This run uses the IHP SG13G2 PDK with a modified .lib file. The gates' delay, capacitance and power values were changed, so the results differ from those of the original IHP SG13G2. The other PDK files (.lef, .gds, wire RC) are unchanged.

## config.mk

```make
export PLATFORM = ihp-sg13g2
export DESIGN_NAME = dmem_arbiter
export DESIGN_NICKNAME = d
export VERILOG_FILES = /design/src/rtl/dmem_arbiter.sv
export SDC_FILE = /design/constraint.sdc
export NUM_CORES = 1
export LEC_CHECK = 0
export BUFFER_PORTS_ARGS = -buffer_cell sg13g2_buf_1
export CAP_MARGIN = 10
export CORE_UTILIZATION = 38
export CTS_CLUSTER_DIAMETER = 100
export DETAILED_ROUTE_END_ITERATION = 8
export LIB_FILES = /design/modified/sg13g2_stdcell_typ_1p20V_25C.lib
export PLACE_DENSITY = 0.75
export SYNTH_ARGS = -nofsm -noshare
export SYNTH_HDL_FRONTEND = slang
export SYNTH_SLANG_ARGS = --single-unit
```

## constraint.sdc

```tcl
create_clock -name clk_i -period 1.4 [get_ports clk_i]
set_clock_uncertainty 0.2 [all_clocks]
set_input_delay 0.07 -clock clk_i [delete_from_list [all_inputs] [get_ports clk_i]]
set_output_delay 0.07 -clock clk_i [all_outputs]
set_load 0.01 [all_outputs]
```

## src/rtl/dmem_arbiter.sv

```systemverilog
// Two-port word arbiter in front of the single-port data memory.
// CPU MEM stage and debug/loader port share the memory through a
// three-state sequencer (IDLE -> ISSUE -> RESP) with round-robin priority.
// CNT_RST_VAL sets the value the conflict counter resets to.
module dmem_arbiter #(
    parameter int unsigned ADDR_W      = 32,
    parameter int unsigned DATA_W      = 32,
    parameter int unsigned MEM_BYTES   = 32,
    parameter logic [15:0] CNT_RST_VAL = 16'h0000
) (
    input  logic              clk_i,
    input  logic              rst_i,
    input  logic              cpu_req_i,
    input  logic              cpu_we_i,
    input  logic [ADDR_W-1:0] cpu_addr_i,
    input  logic [DATA_W-1:0] cpu_wdata_i,
    output logic [DATA_W-1:0] cpu_rdata_o,
    output logic              cpu_ack_o,
    output logic              cpu_err_o,
    output logic              cpu_stall_o,
    input  logic              dbg_req_i,
    input  logic              dbg_we_i,
    input  logic [ADDR_W-1:0] dbg_addr_i,
    input  logic [DATA_W-1:0] dbg_wdata_i,
    output logic [DATA_W-1:0] dbg_rdata_o,
    output logic              dbg_ack_o,
    output logic              dbg_err_o,
    output logic              mem_en_o,
    output logic              mem_we_o,
    output logic [ADDR_W-1:0] mem_addr_o,
    output logic [DATA_W-1:0] mem_wdata_o,
    input  logic [DATA_W-1:0] mem_rdata_i,
    output logic [15:0]       conflict_cnt_o
);

    typedef enum logic [1:0] {S_IDLE, S_ISSUE, S_RESP} state_t;
    typedef enum logic {OWN_CPU = 1'b0, OWN_DBG = 1'b1} owner_t;

    localparam logic [ADDR_W-1:0] MAX_ADDR = ADDR_W'(MEM_BYTES - 4);

    state_t            r_state;
    state_t            w_next_state;
    owner_t            r_owner;
    owner_t            r_last_owner;
    logic              r_we;
    logic              r_err;
    logic [ADDR_W-1:0] r_addr;
    logic [DATA_W-1:0] r_wdata;
    logic [DATA_W-1:0] r_cpu_rdata;
    logic [DATA_W-1:0] r_dbg_rdata;
    logic [15:0]       r_conflict_cnt;

    owner_t            w_grant;
    logic              w_any_req;
    logic              w_sel_we;
    logic [ADDR_W-1:0] w_sel_addr;
    logic [DATA_W-1:0] w_sel_wdata;
    logic              w_sel_err;
    logic              w_ack;
    logic              w_rd_ok;

    // Arbitration, address check and next-state selection
    always_comb begin
        w_any_req    = cpu_req_i | dbg_req_i;
        w_grant      = OWN_CPU;
        w_next_state = r_state;
        if (dbg_req_i && (!cpu_req_i || r_last_owner == OWN_CPU)) begin
            w_grant = OWN_DBG;
        end
        w_sel_we    = (w_grant == OWN_DBG) ? dbg_we_i    : cpu_we_i;
        w_sel_addr  = (w_grant == OWN_DBG) ? dbg_addr_i  : cpu_addr_i;
        w_sel_wdata = (w_grant == OWN_DBG) ? dbg_wdata_i : cpu_wdata_i;
        w_sel_err   = (w_sel_addr[1:0] != 2'b00) || (w_sel_addr > MAX_ADDR);
        case (r_state)
            S_IDLE: begin
                if (w_any_req) begin
                    w_next_state = w_sel_err ? S_RESP : S_ISSUE;
                end
            end
            S_ISSUE: w_next_state = S_RESP;
            S_RESP:  w_next_state = S_IDLE;
            default: w_next_state = S_IDLE;
        endcase
    end

    // Memory strobe, per-port ack/err/rdata and pipeline stall
    always_comb begin
        mem_en_o    = (r_state == S_ISSUE) && !rst_i;
        mem_we_o    = mem_en_o && r_we;
        mem_addr_o  = r_addr;
        mem_wdata_o = r_wdata;
        w_ack       = (r_state == S_RESP) && !rst_i;
        w_rd_ok     = w_ack && !r_we && !r_err;
        cpu_ack_o   = w_ack && (r_owner == OWN_CPU);
        dbg_ack_o   = w_ack && (r_owner == OWN_DBG);
        cpu_err_o   = cpu_ack_o && r_err;
        dbg_err_o   = dbg_ack_o && r_err;
        // Read data is forwarded during the ack cycle, then held from the register.
        cpu_rdata_o = (w_rd_ok && r_owner == OWN_CPU) ? mem_rdata_i : r_cpu_rdata;
        dbg_rdata_o = (w_rd_ok && r_owner == OWN_DBG) ? mem_rdata_i : r_dbg_rdata;
        cpu_stall_o = cpu_req_i && !cpu_ack_o;
        conflict_cnt_o = r_conflict_cnt;
    end

    // State register, request latch, round-robin history, read capture, conflict count
    always_ff @(posedge clk_i) begin
        if (rst_i) begin
            r_state        <= S_IDLE;
            r_owner        <= OWN_CPU;
            r_last_owner   <= OWN_DBG;
            r_we           <= 1'b0;
            r_err          <= 1'b0;
            r_addr         <= '0;
            r_wdata        <= '0;
            r_cpu_rdata    <= '0;
            r_dbg_rdata    <= '0;
            r_conflict_cnt <= CNT_RST_VAL;
        end else begin
            r_state <= w_next_state;
            if (r_state == S_IDLE && w_any_req) begin
                r_owner <= w_grant;
                r_we    <= w_sel_we;
                r_addr  <= w_sel_addr;
                r_wdata <= w_sel_wdata;
                r_err   <= w_sel_err;
                if (cpu_req_i && dbg_req_i && w_grant == OWN_DBG &&
                    r_conflict_cnt != 16'hFFFF) begin
                    r_conflict_cnt <= r_conflict_cnt + 16'd1;
                end
            end
            if (r_state == S_RESP) begin
                r_last_owner <= r_owner;
                if (!r_we && !r_err) begin
                    if (r_owner == OWN_CPU) r_cpu_rdata <= mem_rdata_i;
                    else                    r_dbg_rdata <= mem_rdata_i;
                end
            end
        end
    end

endmodule

```

## ihp-sg13g2_excerpts/config.mk

```make
# From ihp-sg13g2/config.mk (excerpt)
# A value set with ?= is a default, which the design's own settings replace.
export DONT_USE_CELLS += \
sg13g2_lgcp_1 \
sg13g2_sighold \
sg13g2_slgcp_1 \
sg13g2_dfrbp_2
export IO_PLACER_V ?= Metal2
export IO_PLACER_H ?= Metal3
export CORE_MARGIN ?= 17.5
export PLACE_DENSITY ?= 0.65
export MIN_ROUTING_LAYER    ?= Metal2
export MAX_ROUTING_LAYER    ?= Metal5
```

## ihp-sg13g2_excerpts/tech.lef

```lef
# From ihp-sg13g2/lef/sg13g2_tech.lef (excerpt)
LAYER Metal2
  TYPE ROUTING ;
  DIRECTION VERTICAL ;
  PITCH 0.48 ;
  WIDTH 0.20 ;
END Metal2
LAYER Metal3
  TYPE ROUTING ;
  DIRECTION HORIZONTAL ;
  PITCH 0.42 ;
  WIDTH 0.20 ;
END Metal3
LAYER Metal4
  TYPE ROUTING ;
  DIRECTION VERTICAL ;
  PITCH 0.48 ;
  WIDTH 0.20 ;
END Metal4
LAYER Metal5
  TYPE ROUTING ;
  DIRECTION HORIZONTAL ;
  PITCH 0.42 ;
  WIDTH 0.20 ;
END Metal5
# From ihp-sg13g2/lef/sg13g2_stdcell.lef (excerpt)
SITE CoreSite
  CLASS CORE ;
  SIZE 0.48 BY 3.78 ;
END CoreSite
```

## ihp-sg13g2_excerpts/setRC.tcl

```tcl
# From ihp-sg13g2/setRC.tcl (excerpt)
# Resistance in kohm and capacitance in pF, per um of wire. Final timing uses extracted values instead.
set_layer_rc -layer Metal2 -resistance 2.53519E-03 -capacitance 1.69121E-04
set_layer_rc -layer Metal3 -resistance 1.54329E-03 -capacitance 1.82832E-04
set_layer_rc -layer Metal4 -resistance 6.31424E-04 -capacitance 1.66454E-04
set_layer_rc -layer Metal5 -resistance 6.84051E-04 -capacitance 8.57431E-05
set_wire_rc -signal -resistance 2.07259E-03 -capacitance 1.73072E-04
set_wire_rc -clock -resistance 2.48603E-03 -capacitance 1.44812E-04
```

## ihp-sg13g2_excerpts/modified/cells.lib

```liberty
/* modified .lib: these are not the original PDK's values */
/* An excerpt, not the whole library; the values are the modified ones that the flow read. It holds,
   for a selection of cell families, the type with the most instances after synthesis. Some cells of
   the worst setup path after synthesis are included. Some of that path's arcs have their delay
   table, with only the index points near the path's slews and loads. Where several tables fit an
   arc's edges, the slowest sets its delay; tables that set no delay on this path are left out.
   Further tables are examples, with their first few index points only. Everything else is left out.
   */
/* /design/modified/sg13g2_stdcell_typ_1p20V_25C.lib (modified) */
library (sg13g2_stdcell_typ_1p20V_25C) {
  delay_model : table_lookup;
  capacitive_load_unit (1,pf);
  leakage_power_unit : "1pW";
  time_unit : "1ns";
  voltage_unit : "1V";
  nom_voltage : 1.2;
  power_lut_template (POWER_7x7ds1) {
    variable_1 : input_transition_time;
    variable_2 : total_output_net_capacitance;
  }
  lu_table_template (TIMING_DELAY_7x7ds1) {
    variable_1 : input_net_transition;
    variable_2 : total_output_net_capacitance;
  }
  power_lut_template (passive_POWER_7x1ds1) {
    variable_1 : input_transition_time;
  }
  cell (sg13g2_a22oi_1) {
    area : 10.8486;
    cell_leakage_power : 172.193;
    pin (Y) {
      direction : "output";
      function : "!((A1*A2)+(B1*B2))";
      timing () {
        related_pin : "A1";
        timing_sense : negative_unate;
        timing_type : combinational;
        cell_rise (TIMING_DELAY_7x7ds1) {
          index_1 ("0.0186, 0.0966");
          index_2 ("0.001, 0.0234, 0.039");
          values ( \
            "0.0697571, 0.23936, 0.355706", \
            "0.105816, 0.282324, 0.399152" \
          );
        }
      }
    }
    pin (A1) {
      direction : "input";
      capacitance : 0.00375537;
    }
    pin (A2) {
      direction : "input";
      capacitance : 0.00374578;
    }
    pin (B1) {
      direction : "input";
      capacitance : 0.00367582;
    }
    pin (B2) {
      direction : "input";
      capacitance : 0.00364862;
    }
  }
  cell (sg13g2_and2_1) {
    area : 9.072;
    cell_leakage_power : 317.879;
    pin (X) {
      direction : "output";
      function : "(A*B)";
      timing () {
        related_pin : "A";
        timing_sense : positive_unate;
        timing_type : combinational;
        cell_rise (TIMING_DELAY_7x7ds1) {
          index_1 ("0.0186, 0.0966");
          index_2 ("0.001, 0.0234");
          values ( \
            "0.0629826, 0.128328", \
            "0.0935628, 0.159833" \
          );
        }
      }
    }
    pin (A) {
      direction : "input";
      capacitance : 0.00287309;
    }
    pin (B) {
      direction : "input";
      capacitance : 0.00286582;
    }
  }
  cell (sg13g2_buf_1) {
    area : 7.2576;
    cell_leakage_power : 146.722;
    pin (X) {
      direction : "output";
      function : "A";
      timing () {
        related_pin : "A";
        timing_sense : positive_unate;
        timing_type : combinational;
        cell_rise (TIMING_DELAY_7x7ds1) {
          index_1 ("0.0186, 0.0966");
          index_2 ("0.001, 0.0234, 0.039");
          values ( \
            "0.0432398, 0.100324, 0.138235", \
            "0.0721876, 0.129828, 0.167801" \
          );
        }
      }
    }
    pin (A) {
      direction : "input";
      capacitance : 0.00287451;
    }
  }
  cell (sg13g2_dfrbpq_1) {
    area : 48.9888;
    cell_leakage_power : 709.617;
    pin (Q) {
      direction : "output";
      function : "IQ";
      timing () {
        related_pin : "CLK";
        timing_sense : non_unate;
        timing_type : rising_edge;
        cell_rise (TIMING_DELAY_7x7ds1) {
          index_1 ("0.0186, 0.0966, 0.174");
          index_2 ("0.0234, 0.039");
          values ( \
            "0.230418, 0.275467", \
            "0.27009, 0.315259", \
            "0.29666, 0.341818" \
          );
        }
      }
    }
    pin (CLK) {
      direction : "input";
      capacitance : 0.00373907;
      internal_power () {
        rise_power (passive_POWER_7x1ds1) {
          index_1 ("0.0186, 0.0966");
          values ( \
            "0.00894791, 0.00863501" \
          );
        }
      }
    }
    pin (D) {
      direction : "input";
      capacitance : 0.00191649;
    }
    pin (RESET_B) {
      direction : "input";
      capacitance : 0.00686699;
    }
    ff (IQ,IQN) {
      clear : "RESET_B'";
      clocked_on : "CLK";
      next_state : "D";
    }
  }
  cell (sg13g2_inv_1) {
    area : 5.4432;
    cell_leakage_power : 85.0543;
    pin (Y) {
      direction : "output";
      function : "!(A)";
      timing () {
        related_pin : "A";
        timing_sense : negative_unate;
        timing_type : combinational;
        cell_rise (TIMING_DELAY_7x7ds1) {
          index_1 ("0.0186, 0.0966, 0.174");
          index_2 ("0.001, 0.0234");
          values ( \
            "0.0222099, 0.0916887", \
            "0.0430201, 0.137569", \
            "0.053416, 0.173912" \
          );
        }
      }
    }
    pin (A) {
      direction : "input";
      capacitance : 0.00266673;
    }
  }
  cell (sg13g2_mux2_1) {
    area : 18.144;
    cell_leakage_power : 349.801;
    pin (X) {
      direction : "output";
      function : "(!S*A0)+(S*A1)";
      timing () {
        related_pin : "S";
        timing_sense : negative_unate;
        timing_type : combinational;
        when : "(A0 * !A1)";
        cell_rise (TIMING_DELAY_7x7ds1) {
          index_1 ("0.0186, 0.0966");
          index_2 ("0.001, 0.0234, 0.039");
          values ( \
            "0.105161, 0.168172, 0.207923", \
            "0.135465, 0.19857, 0.238334" \
          );
        }
      }
      internal_power () {
        related_pin : "S";
        rise_power (POWER_7x7ds1) {
          index_1 ("0.0186, 0.0966, 0.174");
          index_2 ("0.001, 0.0234");
          values ( \
            "0.0122536, 0.0127674", \
            "0.0121303, 0.0126181", \
            "0.0120882, 0.0124804" \
          );
        }
      }
    }
    pin (A0) {
      direction : "input";
      capacitance : 0.00269713;
    }
    pin (A1) {
      direction : "input";
      capacitance : 0.00279807;
    }
    pin (S) {
      direction : "input";
      capacitance : 0.0048988;
    }
  }
  cell (sg13g2_nand2_1) {
    area : 7.2576;
    cell_leakage_power : 198.239;
    pin (Y) {
      direction : "output";
      function : "!(A*B)";
    }
    pin (A) {
      direction : "input";
      capacitance : 0.00305909;
    }
    pin (B) {
      direction : "input";
      capacitance : 0.00315681;
    }
  }
  cell (sg13g2_nand3_1) {
    area : 9.072;
    pin (Y) {
      direction : "output";
      function : "!(A*B*C)";
      timing () {
        related_pin : "C";
        timing_sense : negative_unate;
        timing_type : combinational;
        cell_fall (TIMING_DELAY_7x7ds1) {
          index_1 ("0.174, 0.3294");
          index_2 ("0.001, 0.0234");
          values ( \
            "0.100888, 0.252685", \
            "0.124481, 0.298383" \
          );
        }
      }
    }
    pin (A) {
      direction : "input";
      capacitance : 0.00305256;
    }
    pin (B) {
      direction : "input";
      capacitance : 0.00319006;
    }
    pin (C) {
      direction : "input";
      capacitance : 0.00315792;
    }
  }
  cell (sg13g2_nand4_1) {
    area : 10.8864;
    pin (Y) {
      direction : "output";
      function : "!(A*B*C*D)";
      timing () {
        related_pin : "C";
        timing_sense : negative_unate;
        timing_type : combinational;
        cell_fall (TIMING_DELAY_7x7ds1) {
          index_1 ("0.0966, 0.174");
          index_2 ("0.001, 0.0234, 0.039");
          values ( \
            "0.105888, 0.289973, 0.414126", \
            "0.123991, 0.316302, 0.441156" \
          );
        }
      }
    }
    pin (A) {
      direction : "input";
      capacitance : 0.00304329;
    }
    pin (B) {
      direction : "input";
      capacitance : 0.00319096;
    }
    pin (C) {
      direction : "input";
      capacitance : 0.00321081;
    }
    pin (D) {
      direction : "input";
      capacitance : 0.0031793;
    }
  }
  cell (sg13g2_nor2_1) {
    area : 7.2576;
    cell_leakage_power : 116.093;
    pin (Y) {
      direction : "output";
      function : "!(A+B)";
      internal_power () {
        related_pin : "B";
        rise_power (POWER_7x7ds1) {
          index_1 ("0.0186, 0.0966, 0.174");
          index_2 ("0.001, 0.0234");
          values ( \
            "0.00203968, 0.00242118", \
            "0.00196351, 0.00218989", \
            "0.00210421, 0.0021697" \
          );
        }
      }
    }
    pin (A) {
      direction : "input";
      capacitance : 0.00377044;
    }
    pin (B) {
      direction : "input";
      capacitance : 0.00361963;
    }
  }
  cell (sg13g2_nor3_2) {
    area : 16.3296;
    pin (Y) {
      direction : "output";
      function : "!(A+B+C)";
      timing () {
        related_pin : "B";
        timing_sense : negative_unate;
        timing_type : combinational;
        cell_rise (TIMING_DELAY_7x7ds1) {
          index_1 ("0.0186, 0.0966");
          index_2 ("0.001, 0.0468");
          values ( \
            "0.0802249, 0.33405", \
            "0.110662, 0.370125" \
          );
        }
      }
    }
    pin (A) {
      direction : "input";
      capacitance : 0.00714202;
    }
    pin (B) {
      direction : "input";
      capacitance : 0.00713223;
    }
    pin (C) {
      direction : "input";
      capacitance : 0.00690909;
    }
  }
  cell (sg13g2_o21ai_1) {
    area : 9.072;
    cell_leakage_power : 143.103;
    pin (Y) {
      direction : "output";
      function : "!((A1+A2)*B1)";
      timing () {
        related_pin : "A1";
        timing_sense : negative_unate;
        timing_type : combinational;
        cell_rise (TIMING_DELAY_7x7ds1) {
          index_1 ("0.0186, 0.0966");
          index_2 ("0.001, 0.0234, 0.039");
          values ( \
            "0.0715204, 0.239281, 0.354153", \
            "0.102023, 0.273954, 0.389129" \
          );
        }
      }
    }
    pin (A1) {
      direction : "input";
      capacitance : 0.00377614;
    }
    pin (A2) {
      direction : "input";
      capacitance : 0.00374147;
    }
    pin (B1) {
      direction : "input";
      capacitance : 0.00359479;
    }
  }
  cell (sg13g2_or4_1) {
    area : 14.5152;
    cell_leakage_power : 148.931;
    pin (X) {
      direction : "output";
      function : "(A+B+C+D)";
      timing () {
        related_pin : "C";
        timing_sense : positive_unate;
        timing_type : combinational;
        cell_fall (TIMING_DELAY_7x7ds1) {
          index_1 ("0.0966, 0.174");
          index_2 ("0.001, 0.0234");
          values ( \
            "0.159248, 0.231689", \
            "0.176982, 0.250131" \
          );
        }
      }
    }
    pin (A) {
      direction : "input";
      capacitance : 0.00261373;
    }
    pin (B) {
      direction : "input";
      capacitance : 0.00252212;
    }
    pin (C) {
      direction : "input";
      capacitance : 0.00248903;
    }
    pin (D) {
      direction : "input";
      capacitance : 0.00240611;
    }
  }
  cell (sg13g2_tiehi) {
    area : 7.2576;
    cell_leakage_power : 106.842;
    pin (L_HI) {
      direction : "output";
      function : "1";
    }
  }
  cell (sg13g2_xnor2_1) {
    area : 14.5152;
    cell_leakage_power : 297.994;
    pin (Y) {
      direction : "output";
      function : "!(A^B)";
      timing () {
        related_pin : "A";
        timing_sense : non_unate;
        timing_type : combinational;
        cell_rise (TIMING_DELAY_7x7ds1) {
          index_1 ("0.0186, 0.0966, 0.174");
          index_2 ("0.001, 0.0234");
          values ( \
            "0.0369893, 0.126762", \
            "0.0557177, 0.148636", \
            "0.0673521, 0.16753" \
          );
        }
      }
    }
    pin (A) {
      direction : "input";
      capacitance : 0.00702724;
    }
    pin (B) {
      direction : "input";
      capacitance : 0.00636039;
    }
  }
}
```

# results with the modified .lib
## The excerpt's cells in the synthesized netlist

Instances and area:

| cell | number | total area (µm²) |
|---|---|---|
| dfrbpq_1 | 150 | 7348.3 |
| nor2_1 | 150 | 1088.6 |
| mux2_1 | 132 | 2395.0 |
| inv_1 | 71 | 386.5 |
| a22oi_1 | 65 | 705.2 |
| buf_1 | 27 | 196.0 |
| and2_1 | 10 | 90.7 |
| nand2_1 | 9 | 65.3 |
| nand3_1 | 6 | 54.4 |
| nand4_1 | 3 | 32.7 |
| o21ai_1 | 3 | 27.2 |
| or4_1 | 2 | 29.0 |
| xnor2_1 | 2 | 29.0 |
| nor3_2 | 1 | 16.3 |
| tiehi | 1 | 7.3 |
| types not in the excerpt (17) | 157 | 1627.5 |
| all cells | 789 | 14099.1 |

## Worst setup path after synthesis, arc by arc

No wires, ideal clock.

- Kind: reg-to-reg
- Clock arrival at the launching flip-flop: 0.0000 ns

Arc by arc:

| cell | arc | edge in and out | slew at the input (ns) | output load (pF) | arc delay (ns) |
|---|---|---|---|---|---|
| dfrbpq_1 | CLK -> Q | rise -> rise | 0.0000 | 0.0239 | 0.2225 |
| nand4_1 | C -> Y | rise -> fall | 0.1094 | 0.0099 | 0.1825 |
| or4_1 | C -> X | fall -> fall | 0.1558 | 0.0177 | 0.2273 |
| nor3_2 | B -> Y | fall -> rise | 0.0744 | 0.0233 | 0.2276 |
| nand3_1 | C -> Y | rise -> fall | 0.2256 | 0.0048 | 0.1361 |
| mux2_1 | S -> X | fall -> rise | 0.0833 | 0.0019 | 0.1328 |

- Arrival time: 1.1288 ns
- Required time: 1.0773 ns
- Setup slack: -0.0515 ns

# results with the modified .lib
==> impl_metrics.csv <==
group,metric,value,unit
outcome,status,"complete, but fails checks",
outcome,failed_checks,"max-fanout violations, negative setup slack",
clock_network,cts_tree,"built",
sta,rsz0062_at_grt,"yes",
floorplanning,std_cell_rows,50,
sta,final_max_slew_viol_count,0,
clock_network,cts_buffers,49,
critical_path,cp.arrival,1.41,ns
finish,drive_above_1_share,24.4,%
sta,worstMarginPinSlew,0.251,ns
grt,antenna_found_initial,0,
finish,n_fill_cell,1491,
placement,dp_hpwl,29400,um
grt,overflow,0,
route,avgRoutedWirePerCell,31.3,um
sta,setup_violations,97,
yosys,ys_types,32,
finish,layout_commonest_cell,"buf_1",
yosys,yosysSeqAreaShare,52.1,%
critical_path,crit_path_frequent_cell,"buf_16",
power,switching_share,21.4,%
floorplanning,pin_count,317,
yosys,synth_area_leaders,"dfrbpq_1 (52%), mux2_1 (17%), nor2_1 (7.7%)",
job,drv_cap,0,
sta,hold_ws,0.0957,ns
power,p_sw,2990,uW
clock_network,h-tree-depth,5,
floorplanning,dieArea,51800,um^2
yosys,syn_area_per_cell,17.9,um^2
yosys,synth_top_area_share,52.1,%
floorplanning,start_util,38.9,%
grt,grt_pass1_wl,68700,um
sta,fmax,594,MHz
critical_path,slowest_delay,0.19,ns
finish,antenna_cells,0,
yosys,syn_inst,789,
finish,layout_common_cells,"buf_1 (338), dlygate4sd3_1 (164), tiehi (150), dfrbpq_1 (140), mux2_1 (132)",
route,drt-pass1-iter-count,5,
sta,slew_headroom,90.0,%
yosys,synth_area,14100,um^2
critical_path,end_kind,"output pin",
power,p_int,11000,uW
placement,io_buffers,316,
route,via_per_inst,5.77,
finish,regArea,7370,um^2
sta,setup_slack,-0.283,ns
finish,design_area,24800,um^2
placement,dpl_cell_area,18500,um^2
floorplanning,n_tap_cell,0,
grt,grt_usage,11.7,%
yosys,synth_top_cell_by_area,"dfrbpq_1",
sta,period_share,120,%
finish,fin_nets,1765,
critical_path,crit_chain,"nand3b_1 > nor2_2 > and2_2 > buf_8 > buf_16 > buf_16 > mux2_1 > buf_2",
power,p_leak,1.64,uW
finish,multi_input_area,6570,um^2
critical_path,worstPathMaxFanout,7,
finish,syn_to_final_growth,75.8,%
power,irDropWorstVdd,9430,uV
sta,fanout_violations,1,
floorplanning,die_h,228,um
sta,period_minus_slack,1.68,ns
placement,place_ws,-0.142,ns
yosys,yosys_warnings,1,
power,p_clk_share,47.5,%
route,routed_wl,50400,um
clock_network,clk_pin_slew,0.02,ns
critical_path,worstPathRequired,1.13,ns
clock_network,clk_latency,0.35,ns
grt,grt_max_degree,17,
yosys,ys_ff_latch,150,
route,drc,0,
clock_network,cts_sinks,150,
grt,grt_pass1_vias,9131,
critical_path,cp-start-kind,"flip-flop",
route,ant_nets,0,
clock_network,cts_root_buffer,"buf_8",
sta,timing_hold_violations_final,0,
route,vias,9278,
critical_path,worst-r2r-cell-count,9,
floorplanning,coreArea,36300,um^2
power,p_seq_share,36.2,%
critical_path,path_class,"flip-flop to output pin",
min_path,hp-class,"input port to flip-flop",
power,p_per_area,564,nW/um^2
route,drt_iter0_markers,763,
floorplanning,fp.dieW,228,um
critical_path,cp_slowest_cell,"dfrbpq_2",
clock_network,cts.path.max_buffers,3,
min_path,hold_depth,4,
power,combPwrFrac,16.3,%
placement,gp_congestion,0.616,
[cell usage after synthesis]
cell,count
a21o_1,1
a21oi_1,12
a21oi_2,2
a221oi_1,2
a22oi_1,65
and2_1,10
and4_1,4
and4_2,1
buf_1,27
buf_2,21
buf_4,1
buf_8,7
dfrbpq_1,150
inv_1,71
mux2_1,132
nand2_1,9
nand2b_1,2
nand3_1,6
nand3b_1,2
nand4_1,3
nor2_1,150
nor2_2,1
nor2b_1,5
nor3_1,80
nor3_2,1
nor4_1,14
o21ai_1,3
or2_2,1
or4_1,2
tiehi,1
xnor2_1,2
xor2_1,1
[routing by layer]
metal	up-vias	global-route usage [%]	routed length [um]
Metal2	4340	29.7	25700
Metal1	4335	-	-
Metal3	579	16.8	19300
Metal5	-	0	69
Metal4	24	1.97	5310
[final timing paths]
check                           slack (ns)            start                  to
worst max-delay path                 -0.28       r_state[0]     dbg_rdata_o[22]
worst min-delay path                   0.1            rst_i             r_owner
worst max register to register       -0.08       r_state[1]  conflict_cnt_o[11]
worst min register to register        0.14  r_dbg_rdata[13]     r_dbg_rdata[13]
[state kept, by name, indices dropped and copies added (netlist names)]
name	flops
r_err	1
r_we	1
r_dbg_rdata	32
r_owner	1
mem_wdata_o	32
conflict_cnt_o	16
r_last_owner	1
r_cpu_rdata	32
r_state	2
mem_addr_o	32
[metrics by stage]
| step | util (%) | TNS [ns] | instances | total power (uW) |
|---|---|---|---|---|
| 2_1_floorplan | - | -0.0271 | 938 | 5780 |
| 3_3_place_gp | 50.9 | -5.22 | 1338 | 6410 |
| 3_5_place_dp | 50.9 | -9.18 | 1338 | 6440 |
| 4_1_cts | 64.1 | -18.56 | 1586 | 13500 |
| 5_1_grt | 68.3 | -24.59 | 1608 | 14400 |
| 6_report | 68.3 | -15.46 | 1608 | 14000 |
[power by group through the flow]
stage / Clock [uW] / Combinational, uW / Sequential, uW
3_5_place_dp: 0 / 1370 / 5070
3_3_place_gp: 0 / 1340 / 5060
5_1_grt: 6910 / 2380 / 5070
6_report: 6630 / 2270 / 5060
4_1_cts: 6650 / 1810 / 5030
2_1_floorplan: 0 / 699 / 5080
[logic make-up after synthesis]
family / synth area share, %
other cells: 0.0515
mux: 17.0
flops: 52.1
buf+inv: 6.76
simple gates: 17.3
compound gates: 6.47
xor+xnor: 0.309
[worst max-delay path: cells and delay by family (launching register included)]
| family | cells | cell delay (ns) |
|---|---|---|
| buf+inv | 4 | 0.30 |
| simple gates | 3 | 0.39 |
| mux | 1 | 0.16 |
| flops | 1 | 0.19 |
[timing repair]
action	in CTS	in global routing
endpoints found under the hold margin	132	0
resized for setup	96	242
setup buffers	23	34
hold buffers	165	0
pin swaps	20	97
setup endpoints to repair	189	217
[area by class of cell]
class / instances / area share [%]
clock buffers: 59 / 6.43
multi-input cells: 511 / 26.5
tie cells: 150 / 4.39
flip-flops and latches: 150 / 29.7
inverters: 71 / 1.56
repair buffers: 666 / 31.4
clock inverters: 1 / 0.0220
Note: power is estimated with default switching activity, not from simulation.
